<file path="config.mk">
export PLATFORM = ihp-sg13g2
export DESIGN_NAME = icache_fill_ctrl
export DESIGN_NICKNAME = d
export VERILOG_FILES = /design/src/rtl/icache_fill_ctrl.sv
export SDC_FILE = /design/constraint.sdc
export NUM_CORES = 1
export LEC_CHECK = 0
export BUFFER_PORTS_ARGS = -buffer_cell sg13g2_buf_2
export CAP_MARGIN = 20
export CORE_AREA = 20 20 135 138
export DETAILED_ROUTE_END_ITERATION = 16
export DIE_AREA = 0 0 155 158
export GPL_ROUTABILITY_DRIVEN = 0
export GPL_TIMING_DRIVEN = 0
export HOLD_SLACK_MARGIN = 0.05
export PLACE_DENSITY = 0.67
export SYNTH_ARGS = -nofsm -noshare
export SYNTH_HDL_FRONTEND = slang
export SYNTH_SLANG_ARGS = --single-unit
</file>
<file path="constraint.sdc">
create_clock -name clk -period 1.4 [get_ports clk]
set_input_delay 0.07 -clock clk [delete_from_list [all_inputs] [get_ports clk]]
set_output_delay 0.07 -clock clk [all_outputs]
set_load 0.01 [all_outputs]
</file>
<file path="src/rtl/icache_fill_ctrl.sv">
// ---------------------------------------------------------------------------
// icache_fill_ctrl
//   Instruction-cache miss handler. While idle it forwards the fetch address
//   to the L1 for lookup. On a miss it latches the line base and fetches the
//   line word by word from backing memory, writing each word into the L1.
//   Words go in ascending offset order, so the last write (the highest
//   offset) is the one that validates the line.
//
// Ports
//   clk, reset_n          clock, asynchronous active-low reset
//   cpu_req, cpu_addr     fetch request and its word address
//   cache_hit             L1 hit flag for the address on cache_addr
//   stall                 holds the fetch stage during a miss or fill
//   cache_we, cache_addr,
//   cache_data            L1 lookup address and fill write port
//   mem_rd, mem_addr      backing-memory read request
//   mem_valid, mem_rdata  backing-memory read response
//   miss_count            line fills started, saturating at 16'hFFFF
// ---------------------------------------------------------------------------
module icache_fill_ctrl #(
    parameter int ADDR_SIZE      = 14,
    parameter int WORD_SIZE      = 32,
    parameter int WORDS_PER_LINE = 8
) (
    input  logic                 clk,
    input  logic                 reset_n,
    input  logic                 cpu_req,
    input  logic [ADDR_SIZE-1:0] cpu_addr,
    input  logic                 cache_hit,
    output logic                 stall,
    output logic                 cache_we,
    output logic [ADDR_SIZE-1:0] cache_addr,
    output logic [WORD_SIZE-1:0] cache_data,
    output logic                 mem_rd,
    output logic [ADDR_SIZE-1:0] mem_addr,
    input  logic                 mem_valid,
    input  logic [WORD_SIZE-1:0] mem_rdata,
    output logic [15:0]          miss_count
);

    localparam int OFF_BITS = $clog2(WORDS_PER_LINE);
    localparam logic [OFF_BITS-1:0]  LAST_OFF = OFF_BITS'(WORDS_PER_LINE - 1);
    localparam logic [ADDR_SIZE-1:0] OFF_MASK = ADDR_SIZE'(WORDS_PER_LINE - 1);

    typedef enum logic [1:0] {IDLE, FETCH, WRITE, DONE} state_e;

    state_e               state_q, state_d;
    logic [ADDR_SIZE-1:0] base_q,  base_d;
    logic [OFF_BITS-1:0]  cnt_q,   cnt_d;
    logic [WORD_SIZE-1:0] data_q,  data_d;
    logic [15:0]          miss_q,  miss_d;

    logic                 miss;
    logic [ADDR_SIZE-1:0] line_addr;

    assign miss      = cpu_req & ~cache_hit;
    // base has its offset bits cleared, so OR-ing in the counter is an add.
    assign line_addr = base_q | {{(ADDR_SIZE-OFF_BITS){1'b0}}, cnt_q};

    // State register
    always_ff @(posedge clk or negedge reset_n) begin
        if (!reset_n) begin
            state_q <= IDLE;
            base_q  <= '0;
            cnt_q   <= '0;
            data_q  <= '0;
            miss_q  <= '0;
        end else begin
            state_q <= state_d;
            base_q  <= base_d;
            cnt_q   <= cnt_d;
            data_q  <= data_d;
            miss_q  <= miss_d;
        end
    end

    // Next-state logic
    always_comb begin
        state_d = state_q;
        base_d  = base_q;
        cnt_d   = cnt_q;
        data_d  = data_q;
        miss_d  = miss_q;
        case (state_q)
            IDLE: begin
                if (miss) begin
                    base_d  = cpu_addr & ~OFF_MASK;
                    cnt_d   = '0;
                    miss_d  = (miss_q == '1) ? miss_q : miss_q + 16'd1;
                    state_d = FETCH;
                end
            end
            FETCH: begin
                if (mem_valid) begin
                    data_d  = mem_rdata;
                    state_d = WRITE;
                end
            end
            WRITE: begin
                if (cnt_q == LAST_OFF) begin
                    state_d = DONE;
                end else begin
                    cnt_d   = cnt_q + 1'b1;
                    state_d = FETCH;
                end
            end
            DONE:    state_d = IDLE;
            default: state_d = IDLE;
        endcase
    end

    // Output logic
    always_comb begin
        stall      = 1'b1;
        cache_we   = 1'b0;
        mem_rd     = 1'b0;
        cache_addr = line_addr;
        case (state_q)
            IDLE: begin
                stall      = miss;
                cache_addr = cpu_addr;
            end
            FETCH:   mem_rd     = 1'b1;
            WRITE:   cache_we   = 1'b1;
            DONE:    cache_addr = cpu_addr;
            default: ;
        endcase
    end

    assign mem_addr   = line_addr;
    assign cache_data = data_q;
    assign miss_count = miss_q;

endmodule

</file>
==> flow_summary_export.csv, run 1 <==
group,metric,value,unit
run_status,result_of_the_run,"finished with violations",
run_status,failed_checks,"max-fanout violations",
synth,post_synth_mux_area_share,0.209,
clocking,clock-sinks,64,
clocking,worst_skew_pair.late_latency,0.32,ns
drt,vias,2325,
worst_setup_path,critical_path_class,"flip-flop to output pin",
synth,synthSimpleGateAreaFrac,0.0940,
timing,period_minus_slack,1.32,ns
place,dp.final_hpwl,9090,um
timing,setup_tns,0,ns
floorplanning,placementRows,30,
pwr,p_leak,411,nW
run,max-cap-violations,0,
timing,max_clock_freq,0.757,GHz
floorplanning,coreArea,13000,um^2
synth,biggest_area_contributors_in_the_synthesized_netlist,"sg13g2_dfrbpq_1 61%, sg13g2_mux2_1 21%, sg13g2_xor2_1 2.3%, sg13g2_nand2_1 1.7%, sg13g2_a21oi_1 1.4%",
clocking,cts.clk_slew.worst_paths,0.03,ns
synth,synth.net_count,264,
clocking,htreeDepth,4,
floorplanning,dieWidth,155,um
global_route,grtUsageTotal,0.0670,
synth,post_synth_inst_count,213,
worst_setup_path,critical_path_required_time,1.33,ns
synth,synth_flop_cell,"sg13g2_dfrbpq_1",
cells_and_area,layout-drive-gt1-share,0.390,
clocking,clk_path_buf_depth,2,
synth,synth_area_per_cell,24.0,um^2
synth,post_synth_instance_area,5110,um^2
worst_setup_path,critical_path.startpoint,"state_q[0]$_DFFE_PN0P_",
floorplanning,io_pins,130,
synth,synthXorXnorAreaFrac,0.0256,
worst_setup_path,timing.critical_path.arrival,1.25,ns
timing,min_period_over_period,0.943,
cells_and_area,syn2layout_area_growth,49.0,%
timing,setup_viol,0,
timing,timing.hold.ws,0.0732,ns
timing,finalHoldViolCount,0,
timing,finClkSkew,0.00150,ns
drt,drt-initial-drc-count,124,
cells_and_area,nNetsFinal,479,
place,pre_cts_slack,0.0400,ns
synth,yosys.cell_types.count,27,
cells_and_area,layout.area.seq,3140,um^2
clocking,clock_root_buffer,"sg13g2_buf_4",
timing,unrepaired_setup_endpoints_after_global_routing,"no",
floorplanning,design.die.area,24500,um^2
drt,ant_nets,0,
synth,dominant_cell_by_count_in_the_synthesized_netlist,"sg13g2_dfrbpq_1",
timing,report.final.slew_viol_count,0,
global_route,grt_first_pass_wirelength,17600,um
timing,worst_slew_margin_rel,0.867,
worst_setup_path,critical_path_peak_fanout,8,
timing,max_slew.worst_pin.slew,0.334,ns
worst_setup_path,worstSetupStartpointType,"flip-flop",
global_route,largest_net_degree_at_the_start_of_global_routing,17,
synth,seq_area_frac_synth,0.613,
timing,final_worst_setup_slack,0.0798,ns
drt,wl_per_cell,28.0,um
global_route,grt_pass1_vias,2516,
cells_and_area,fillers,631,
place,numPortBuffers,129,
pwr,power_density,979,nW/um^2
floorplanning,tapcell.inserted,0,
worst_setup_path,startpoint_of_the_worst_slack_reg_to_reg_timing_path,"miss_count[0]$_DFFE_PN0P_",
synth,main_combinational_cell_family_by_area_after_synthesis,"multiplexers",
clocking,cts_tree,"done",
cells_and_area,antennaDiodeCount,0,
synth,ys.warnings.count,1,
pwr,irDropWorstVdd,11.1,mV
synth,synth_top_area_share,0.613,
worst_setup_path,critical_path_end_type,"output pin",
drt,drt_drc_violations_left,0,
synth,synth-compound-area-share,0.0309,
global_route,antenna_violations_before_repair,0,
drt,drt-pass1-iter-count,4,
worst_hold_path,min_path_type,"primary input to async pin",
floorplanning,initial_core_utilization,0.393,
synth,synth_seq_cells,64,
timing,max_fanout_violation_count,1,
drt,routed_wl,11900,um
synth,yosysTopAreaCell,"sg13g2_dfrbpq_1",
floorplanning,die_h,158,um
cells_and_area,multi_input_comb_area,1840,um^2
drt,vias_per_cell,5.46,
synth,synth.cells.most_frequent,"64 x sg13g2_dfrbpq_1, 59 x sg13g2_mux2_1, 12 x sg13g2_nand2_1",
global_route,globalRoute.totalOverflow,0,
clocking,number_of_buffers_added_by_the_clock_tree_synthesis_step,17,
==> layout by cell type (no fill, tap or decap), types with 2 or more instances in the layout <==
cell,netlist,layout
sg13g2_inv_1,9,7
sg13g2_dlygate4sd3_1,0,46
sg13g2_a21o_1,3,3
sg13g2_nor4_2,2,2
sg13g2_nand3_1,6,6
sg13g2_xor2_1,8,8
sg13g2_mux2_1,59,59
sg13g2_nor2_1,7,6
sg13g2_dfrbpq_1,64,63
sg13g2_nor2_2,2,3
sg13g2_nand2_1,12,12
sg13g2_inv_2,0,2
sg13g2_nand2b_1,3,3
sg13g2_a21oi_1,8,8
sg13g2_buf_1,1,20
sg13g2_nor3_1,3,3
sg13g2_and4_1,2,2
sg13g2_buf_8,0,18
sg13g2_nor4_1,6,6
sg13g2_buf_4,5,6
sg13g2_o21ai_1,4,4
sg13g2_buf_2,1,130
==> worst max-delay path, cell delays in order, from the launching register on <==
cell,delay [ns]
sg13g2_dfrbpq_2,0.20
sg13g2_inv_2,0.06
sg13g2_nand2_1,0.07
sg13g2_inv_2,0.05
sg13g2_nor2_2,0.11
sg13g2_buf_8,0.11
sg13g2_buf_8,0.08
sg13g2_mux2_1,0.16
sg13g2_buf_2,0.09
==> through the flow <==
stage	area, um^2	instances	utilization	total power, mW
after global placement	6280	342	0.483	5.90
after detailed placement	6410	360	0.493	5.97
after CTS	7590	424	0.583	7.47
final	7620	426	0.586	7.46
after global routing	7620	426	0.586	7.81
after floorplan	5110	213	-	4.91
==> power breakdown <==
group | total (mW) | internal [mW] | switching (mW)
clock network | 1.32 | 0.858 | 0.466
logic | 2.32 | 1.35 | 0.965
registers | 3.82 | 3.50 | 0.319
==> routing by layer <==
metal | vias up | GRT usage | routed length (um)
Metal1 | 1234 | - | -
Metal2 | 1062 | 0.178 | 6500
Metal5 | - | 0 | 0
Metal4 | 0 | 0.00136 | 204
Metal3 | 29 | 0.0996 | 5220
==> layout make-up <==
cell class	instances	area share
inverters	9	0.00690
multi-input cells	133	0.242
clock buffers	17	0.0514
repair buffers	196	0.275
flip-flops and latches	64	0.412
plain buffers	7	0.0136
==> cells by family after synthesis <==
| group | Yosys count |
|---|---|
| AOI/OAI and AO/OA | 16 |
| xor gates and xnor gates | 9 |
| buffers and inverters | 16 |
| DFF | 64 |
| muxes | 59 |
| and+or+nand+nor | 49 |
==> registers in the layout (all words and copies together), names as in the netlist <==
name	count
miss_count	16
state_q	2
cnt_q	3
base_q	11
cache_data	32
==> worst paths after layout <==
| path | end | slack (ns) | cells past startpoint |
|---|---|---|---|
| max in group asynchronous | cache_data[8]$_DFFE_PN0P_ | 0.91 | 3 |
| min in group clk | miss_count[1]$_DFFE_PN0P_ | 0.07 | 5 |
| max reg2reg | miss_count[9]$_DFFE_PN0P_ | 0.14 | 6 |
| min | cnt_q[2]$_DFFE_PN0P_ | 0.07 | 2 |
| min reg2reg | miss_count[13]$_DFFE_PN0P_ | 0.29 | 1 |
| max | cache_addr[7] | 0.08 | 8 |
==> timing repair <==
item,4_1_cts,5_1_grt
endpoints found under the hold margin,44,0
hold buffers,46,0
gates resized for setup,5,4
pin swaps,1,1
setup endpoints to repair,8,14
setup buffers,1,2
No activity file was read; power rests on OpenSTA's default activity.
==> inputs of run 2 (changes only) <==
--- a/config.mk
+++ b/config.mk
@@ -13,7 +13,7 @@
 export GPL_ROUTABILITY_DRIVEN = 0
 export GPL_TIMING_DRIVEN = 0
 export HOLD_SLACK_MARGIN = 0.05
-export PLACE_DENSITY = 0.67
+export PLACE_DENSITY = 0.7
 export SYNTH_ARGS = -nofsm -noshare
 export SYNTH_HDL_FRONTEND = slang
 export SYNTH_SLANG_ARGS = --single-unit
==> constraint.sdc (replaced) <==
create_clock -name clk -period 1.19 [get_ports clk]
set_input_delay 0.0595 -clock clk [delete_from_list [all_inputs] [get_ports clk]]
set_output_delay 0.0595 -clock clk [all_outputs]
set_load 0.01 [all_outputs]
==> run 2 against run 1 <==
Against the previous run: the run ends with max-fanout violations, negative setup slack unresolved; sequential share of layout area decreased by 1.9 points; via count increased by 2.1%; critical endpoint is now cache_addr[1]; sequential power rose by 18%; highest routed layer unchanged; register-to-register slack worse by 0.08 ns; die area stayed put.
==> flow_summary_export.csv, run 2 (synthesized netlist as in run 1, its figures left out) <==
group,metric,value,unit
worst_hold_path,min_path_type,"primary input to flip-flop",
timing,min_period_over_period,1.03,
cells_and_area,antennaDiodeCount,0,
drt,routed_wl,12400,um
timing,period_minus_slack,1.22,ns
worst_setup_path,critical_path_required_time,1.13,ns
place,pre_cts_slack,-0.132,ns
drt,vias,2373,
run_status,result_of_the_run,"finished with violations",
pwr,irDropWorstVdd,24.0,mV
cells_and_area,most_used_cells_in_the_layout_excluding_fill_and_tap_cells,"137 x sg13g2_buf_2, 59 x sg13g2_mux2_1, 56 x sg13g2_dfrbpq_1, 46 x sg13g2_dlygate4sd3_1, 33 x sg13g2_buf_1",
timing,finalHoldViolCount,0,
pwr,power_density,1130,nW/um^2
drt,drt_drc_violations_left,0,
floorplanning,coreArea,13000,um^2
timing,finClkSkew,0.00365,ns
cells_and_area,nNetsFinal,505,
cells_and_area,syn2layout_area_growth,57.0,%
place,numPortBuffers,129,
floorplanning,dieWidth,155,um
clocking,worst_skew_pair.late_latency,0.33,ns
worst_setup_path,worst-r2r-setup-slack,0.06,ns
global_route,grt_pass1_vias,2537,
run_status,failed_checks,"max-fanout violations, negative setup slack",
worst_setup_path,critical_path_peak_fanout,4,
global_route,globalRoute.totalOverflow,0,
timing,setup_viol,7,
worst_hold_path,hold_path.startpoint,"cpu_req",
pwr,p_leak,387,nW
clocking,number_of_buffers_added_by_the_clock_tree_synthesis_step,17,
worst_setup_path,critical_path_end_type,"output pin",
global_route,grt_first_pass_wirelength,18300,um
global_route,antenna_violations_before_repair,0,
timing,max_fanout_violation_count,1,
drt,ant_nets,0,
floorplanning,design.die.area,24500,um^2
worst_setup_path,worstSetupStartpointType,"flip-flop",
clocking,cts_tree,"done",
worst_setup_path,critical_path_class,"flip-flop to output pin",
timing,unrepaired_setup_endpoints_after_global_routing,"yes",
floorplanning,placementRows,30,
clocking,cts.clk_slew.worst_paths,0.03,ns
timing,final_worst_setup_slack,-0.0305,ns
worst_setup_path,startpoint_of_the_worst_slack_reg_to_reg_timing_path,"miss_count[3]$_DFFE_PN0P_",
global_route,grtUsageTotal,0.0690,
timing,max_slew.worst_pin.slew,0.239,ns
global_route,largest_net_degree_at_the_start_of_global_routing,17,
timing,max_clock_freq,0.819,GHz
cells_and_area,largest_register_ff_count,32,
run,max-cap-violations,0,
worst_hold_path,min_delay_worst_endpoint,"miss_count[1]$_DFFE_PN0P_",
clocking,clk_path_buf_depth,2,
drt,wl_per_cell,27.5,um
cells_and_area,layout_commonest_cell,"sg13g2_buf_2",
worst_setup_path,worst_reg_to_reg_path_cell_count,6,
timing,timing.hold.ws,0.110,ns
clocking,clock-sinks,64,
drt,drt-pass1-iter-count,4,
floorplanning,tapcell.inserted,0,
cells_and_area,layout-drive-gt1-share,0.427,
drt,vias_per_cell,5.25,
drt,drt-initial-drc-count,78,
clocking,htreeDepth,4,
clocking,clock_root_buffer,"sg13g2_buf_4",
worst_setup_path,timing.critical_path.arrival,1.16,ns
floorplanning,initial_core_utilization,0.393,
floorplanning,io_pins,130,
timing,worst_slew_margin_rel,0.905,
worst_hold_path,hold-path-cell-count,5,
worst_setup_path,worstReg2RegEnd,"miss_count[15]$_DFFE_PN0P_",
place,dp.final_hpwl,9020,um
timing,report.final.slew_viol_count,0,
floorplanning,die_h,158,um
run 2: cell count changes in the layout (fill, tap and decap cells not counted), moves of 5 or more:
cell and delta:
sg13g2_buf_1 +13, sg13g2_buf_2 +7, sg13g2_dfrbpq_1 -7, sg13g2_dfrbpq_2 +7
sg13g2_nor4_1 -5, sg13g2_nor4_2 +5
run 2: final cells by class:
cell class	instances	area [um^2]
plain buffers	7	103
repair buffers	222	2420
multi-input cells	133	1910
inverters	9	56.2
flip-flops and latches	64	3150
clock buffers	17	392
fillers	630	4980
run 2: through the flow:
step / area (um^2) / setup TNS [ns] / power [mW] / cells / utilization
after floorplan: 5110 / 0 / 5.77 / 213 / -
after global placement: 6280 / -0.0129 / 6.93 / 342 / 0.483
after detailed placement: 6410 / -3.63 / 7.03 / 359 / 0.492
after CTS: 7810 / -0.165 / 9.00 / 438 / 0.600
after global routing: 8030 / -1.23 / 9.51 / 452 / 0.617
final: 8030 / -0.0874 / 9.07 / 452 / 0.617
run 2: per-layer routing:
| layer | routed length, um | global-route usage | up-vias |
|---|---|---|---|
| Metal5 | 0 | 0 | - |
| Metal2 | 7020 | 0.178 | 1082 |
| Metal4 | 15 | 0 | 0 |
| Metal3 | 5410 | 0.107 | 4 |
| Metal1 | - | - | 1287 |
run 2: repair_timing:
action	in CTS	in global routing
endpoints found under the setup margin	46	57
gates resized for setup	19	20
setup buffers	16	14
pin swaps	2	14
hold buffers	46	0
endpoints found under the hold margin	45	0
run 2: worst max-delay path by stage:
stage,endpoint,depth (start not counted),from,slack (ns)
floorplan,miss_count[14]$_DFFE_PN0P_,3,miss_count[8]$_DFFE_PN0P_,0.11
finish,cache_addr[1],8,state_q[0]$_DFFE_PN0P_,-0.03
detailed placement,miss_count[8]$_DFFE_PN0P_,6,miss_count[2]$_DFFE_PN0P_,-0.13
CTS,cache_addr[3],8,state_q[0]$_DFFE_PN0P_,-0.02
global placement,miss_count[8]$_DFFE_PN0P_,5,miss_count[0]$_DFFE_PN0P_,-0.01
global route,cache_addr[1],8,state_q[0]$_DFFE_PN0P_,-0.1
run 2: where the power goes:
part	switching (mW)	internal [mW]
registers	0.378	4.13
logic	1.21	1.77
clock network	0.565	1.01
total	2.16	6.92
run 2: critical path, cell delays in order (launching register included):
cell	delay, ns
sg13g2_dfrbpq_2	0.20
sg13g2_inv_4	0.03
sg13g2_nand2_2	0.04
sg13g2_inv_2	0.03
sg13g2_nor2_2	0.09
sg13g2_buf_2	0.11
sg13g2_buf_8	0.07
sg13g2_mux2_1	0.16
sg13g2_buf_2	0.10
==> inputs of run 3 (changes only) <==
--- a/config.mk
+++ b/config.mk
@@ -10,10 +10,10 @@
 export CORE_AREA = 20 20 135 138
 export DETAILED_ROUTE_END_ITERATION = 16
 export DIE_AREA = 0 0 155 158
-export GPL_ROUTABILITY_DRIVEN = 0
 export GPL_TIMING_DRIVEN = 0
 export HOLD_SLACK_MARGIN = 0.05
-export PLACE_DENSITY = 0.7
+export PLACE_DENSITY = 0.76
+export SLEW_MARGIN = 20
 export SYNTH_ARGS = -nofsm -noshare
 export SYNTH_HDL_FRONTEND = slang
 export SYNTH_SLANG_ARGS = --single-unit
==> run 3 against run 2 <==
Against the previous run: non-clock buffer count is the same; first-iteration DRC count grew 68%; the flow still finishes with violations (max-fanout violations, negative setup slack); largest cell class unchanged; sequential cell count is the same; cell count is the same; critical endpoint is now cache_addr[3]; hold slack lost 0.0094 ns; highest routed layer unchanged; largest power group unchanged; total power shrank 0.74%; routed wire length grew 7.1%; clock skew shrank 0.0017 ns; fmax shrank 1.2%.
==> flow_summary_export.csv, run 3 (synthesized netlist as in run 1, its figures left out) <==
group,metric,value,unit
floorplanning,placementRows,30,
pwr,total_power,9.01,mW
floorplanning,coreArea,13000,um^2
pwr,p_leak,385,nW
cells_and_area,final_cell_area,7950,um^2
drt,routed_wl,13300,um
clocking,clock_root_buffer,"sg13g2_buf_4",
global_route,grt_pass1_vias,2580,
timing,min_period_over_period,1.04,
clocking,clk_path_buf_depth,2,
worst_setup_path,critical_path_peak_fanout,8,
global_route,grt_first_pass_wirelength,19000,um
timing,final_worst_setup_slack,-0.0451,ns
floorplanning,io_pins,130,
worst_setup_path,worst-r2r-setup-slack,0.05,ns
pwr,power_density,1130,nW/um^2
drt,vias,2416,
timing,max_fanout_violation_count,1,
worst_hold_path,min_delay_worst_endpoint,"cnt_q[2]$_DFFE_PN0P_",
worst_setup_path,critical_path_class,"flip-flop to output pin",
run,max-cap-violations,0,
timing,timing.hold.ws,0.101,ns
clocking,worst_skew_pair.late_latency,0.32,ns
worst_setup_path,startpoint_of_the_worst_slack_reg_to_reg_timing_path,"state_q[1]$_DFFE_PN0P_",
timing,report.final.slew_viol_count,0,
pwr,irDropWorstVdd,12.4,mV
clocking,htreeDepth,4,
clocking,cts.clk_slew.worst_paths,0.03,ns
worst_hold_path,hold-path-cell-count,5,
place,placed_cell_area,6410,um^2
clocking,clock-sinks,64,
floorplanning,design.die.area,24500,um^2
global_route,grtUsageTotal,0.0725,
worst_setup_path,worst_reg_to_reg_path_cell_count,7,
clocking,cts_tree,"done",
cells_and_area,syn2layout_area_growth,55.5,%
timing,finClkSkew,0.00198,ns
worst_setup_path,critical_path.slowest_cell,"sg13g2_dfrbpq_2",
worst_hold_path,hold_path.startpoint,"cache_hit",
worst_setup_path,critical_path.cell_chain,"inv_4, nand2_2, inv_2, nor2_2, buf_2, buf_8, mux2_1, buf_2",
worst_hold_path,min_path_type,"primary input to flip-flop",
timing,worst_slew_margin_rel,0.901,
drt,drt-initial-drc-count,131,
cells_and_area,layout-drive-gt1-share,0.427,
drt,wl_per_cell,29.5,um
worst_setup_path,critical_path_end_type,"output pin",
floorplanning,initial_core_utilization,0.393,
place,numPortBuffers,129,
timing,unrepaired_setup_endpoints_after_global_routing,"yes",
drt,drt-pass1-iter-count,4,
cells_and_area,postLayoutCoreUtil,0.611,
clocking,number_of_buffers_added_by_the_clock_tree_synthesis_step,17,
drt,wl_metal4,118,um
floorplanning,dieWidth,155,um
worst_setup_path,critical_path_required_time,1.13,ns
floorplanning,die_h,158,um
drt,metal3_length,5570,um
worst_setup_path,timing.critical_path.arrival,1.18,ns
run_status,failed_checks,"max-fanout violations, negative setup slack",
worst_setup_path,critical_path.max_stage_delay,0.20,ns
drt,metal2_length,7650,um
global_route,largest_net_degree_at_the_start_of_global_routing,17,
timing,max_clock_freq,0.810,GHz
cells_and_area,nNetsFinal,505,
cells_and_area,antennaDiodeCount,0,
run_status,result_of_the_run,"finished with violations",
drt,ant_nets,0,
worst_setup_path,worstReg2RegEnd,"miss_count[11]$_DFFE_PN0P_",
global_route,antenna_violations_before_repair,0,
drt,vias_per_cell,5.35,
cells_and_area,most_used_cells_in_the_layout_excluding_fill_and_tap_cells,"138 x sg13g2_buf_2, 59 x sg13g2_mux2_1, 58 x sg13g2_dfrbpq_1, 45 x sg13g2_dlygate4sd3_1, 34 x sg13g2_buf_1",
timing,setup_viol,12,
floorplanning,tapcell.inserted,0,
place,pre_cts_slack,-0.152,ns
worst_setup_path,critical_path.most_common_cell,"sg13g2_buf_2",
place,place.gp.congestion,0.584,
cells_and_area,layout_commonest_cell,"sg13g2_buf_2",
timing,max_slew.worst_pin.slew,0.248,ns
global_route,globalRoute.totalOverflow,0,
worst_setup_path,bufs_and_invs_on_worst_path,5,
worst_setup_path,worstSetupStartpointType,"flip-flop",
drt,drt_drc_violations_left,0,
worst_setup_path,critical_path.top_delay_family,"buffers and inverters",
cells_and_area,largest_register_ff_count,32,
timing,finalHoldViolCount,0,
timing,period_minus_slack,1.24,ns
place,dp.final_hpwl,9070,um
run 3: area by class of cell:
| cell class | instances | area, um^2 |
|---|---|---|
| fillers | 653 | 5060 |
| flip-flops and latches | 64 | 3150 |
| repair buffers | 222 | 2350 |
| multi-input cells | 133 | 1920 |
| clock buffers | 17 | 392 |
| plain buffers | 7 | 88.9 |
| inverters | 9 | 56.2 |
run 3: how the worst max path moves through the flow:
| stage | end | slack [ns] | cells after the start | from |
|---|---|---|---|---|
| after floorplan | miss_count[14]$_DFFE_PN0P_ | 0.11 | 3 | miss_count[8]$_DFFE_PN0P_ |
| after global placement | miss_count[9]$_DFFE_PN0P_ | 0.0009 | 5 | miss_count[0]$_DFFE_PN0P_ |
| final | cache_addr[3] | -0.05 | 8 | state_q[0]$_DFFE_PN0P_ |
| after global routing | cache_addr[9] | -0.12 | 8 | state_q[0]$_DFFE_PN0P_ |
| after CTS | cache_addr[3] | -0.08 | 8 | state_q[0]$_DFFE_PN0P_ |
| after detailed placement | miss_count[9]$_DFFE_PN0P_ | -0.15 | 6 | miss_count[2]$_DFFE_PN0P_ |
run 3: metrics by stage:
step           TNS, ns  instances
3_5_place_dp     -3.97        359
4_1_cts         -0.629        436
3_3_place_gp         0        342
6_report        -0.284        452
5_1_grt          -1.35        452
2_1_floorplan        0        213
run 3: power by group:
part / internal [mW] / switching [mW] / total [mW]
clock: 1.01 / 0.574 / 1.58
combinational: 1.69 / 1.21 / 2.91
sequential: 4.13 / 0.388 / 4.52
run 3: tightest hold or removal path: cells and delay by family:
kind                   cells  cell delay [ns]
AOI/OAI and AO/OA          1             0.09
and+or+nand+nor            2             0.13
buffers and inverters      2             0.09
run 3: timing repair:
| action | 4_1_cts | 5_1_grt |
|---|---|---|
| hold buffers | 45 | 0 |
| setup buffers | 15 | 17 |
| gates resized for setup | 19 | 17 |
| pin swaps | 5 | 10 |
| setup endpoints to repair | 45 | 42 |
| hold endpoints to repair | 44 | 0 |
run 3: routing by layer:
| layer | vias to the layer above | GRT usage | part of all wire |
|---|---|---|---|
| Metal5 | - | 0 | 0 |
| Metal3 | 29 | 0.108 | 0.42 |
| Metal4 | 0 | 0 | 0.0088 |
| Metal2 | 1102 | 0.194 | 0.57 |
| Metal1 | 1285 | - | - |
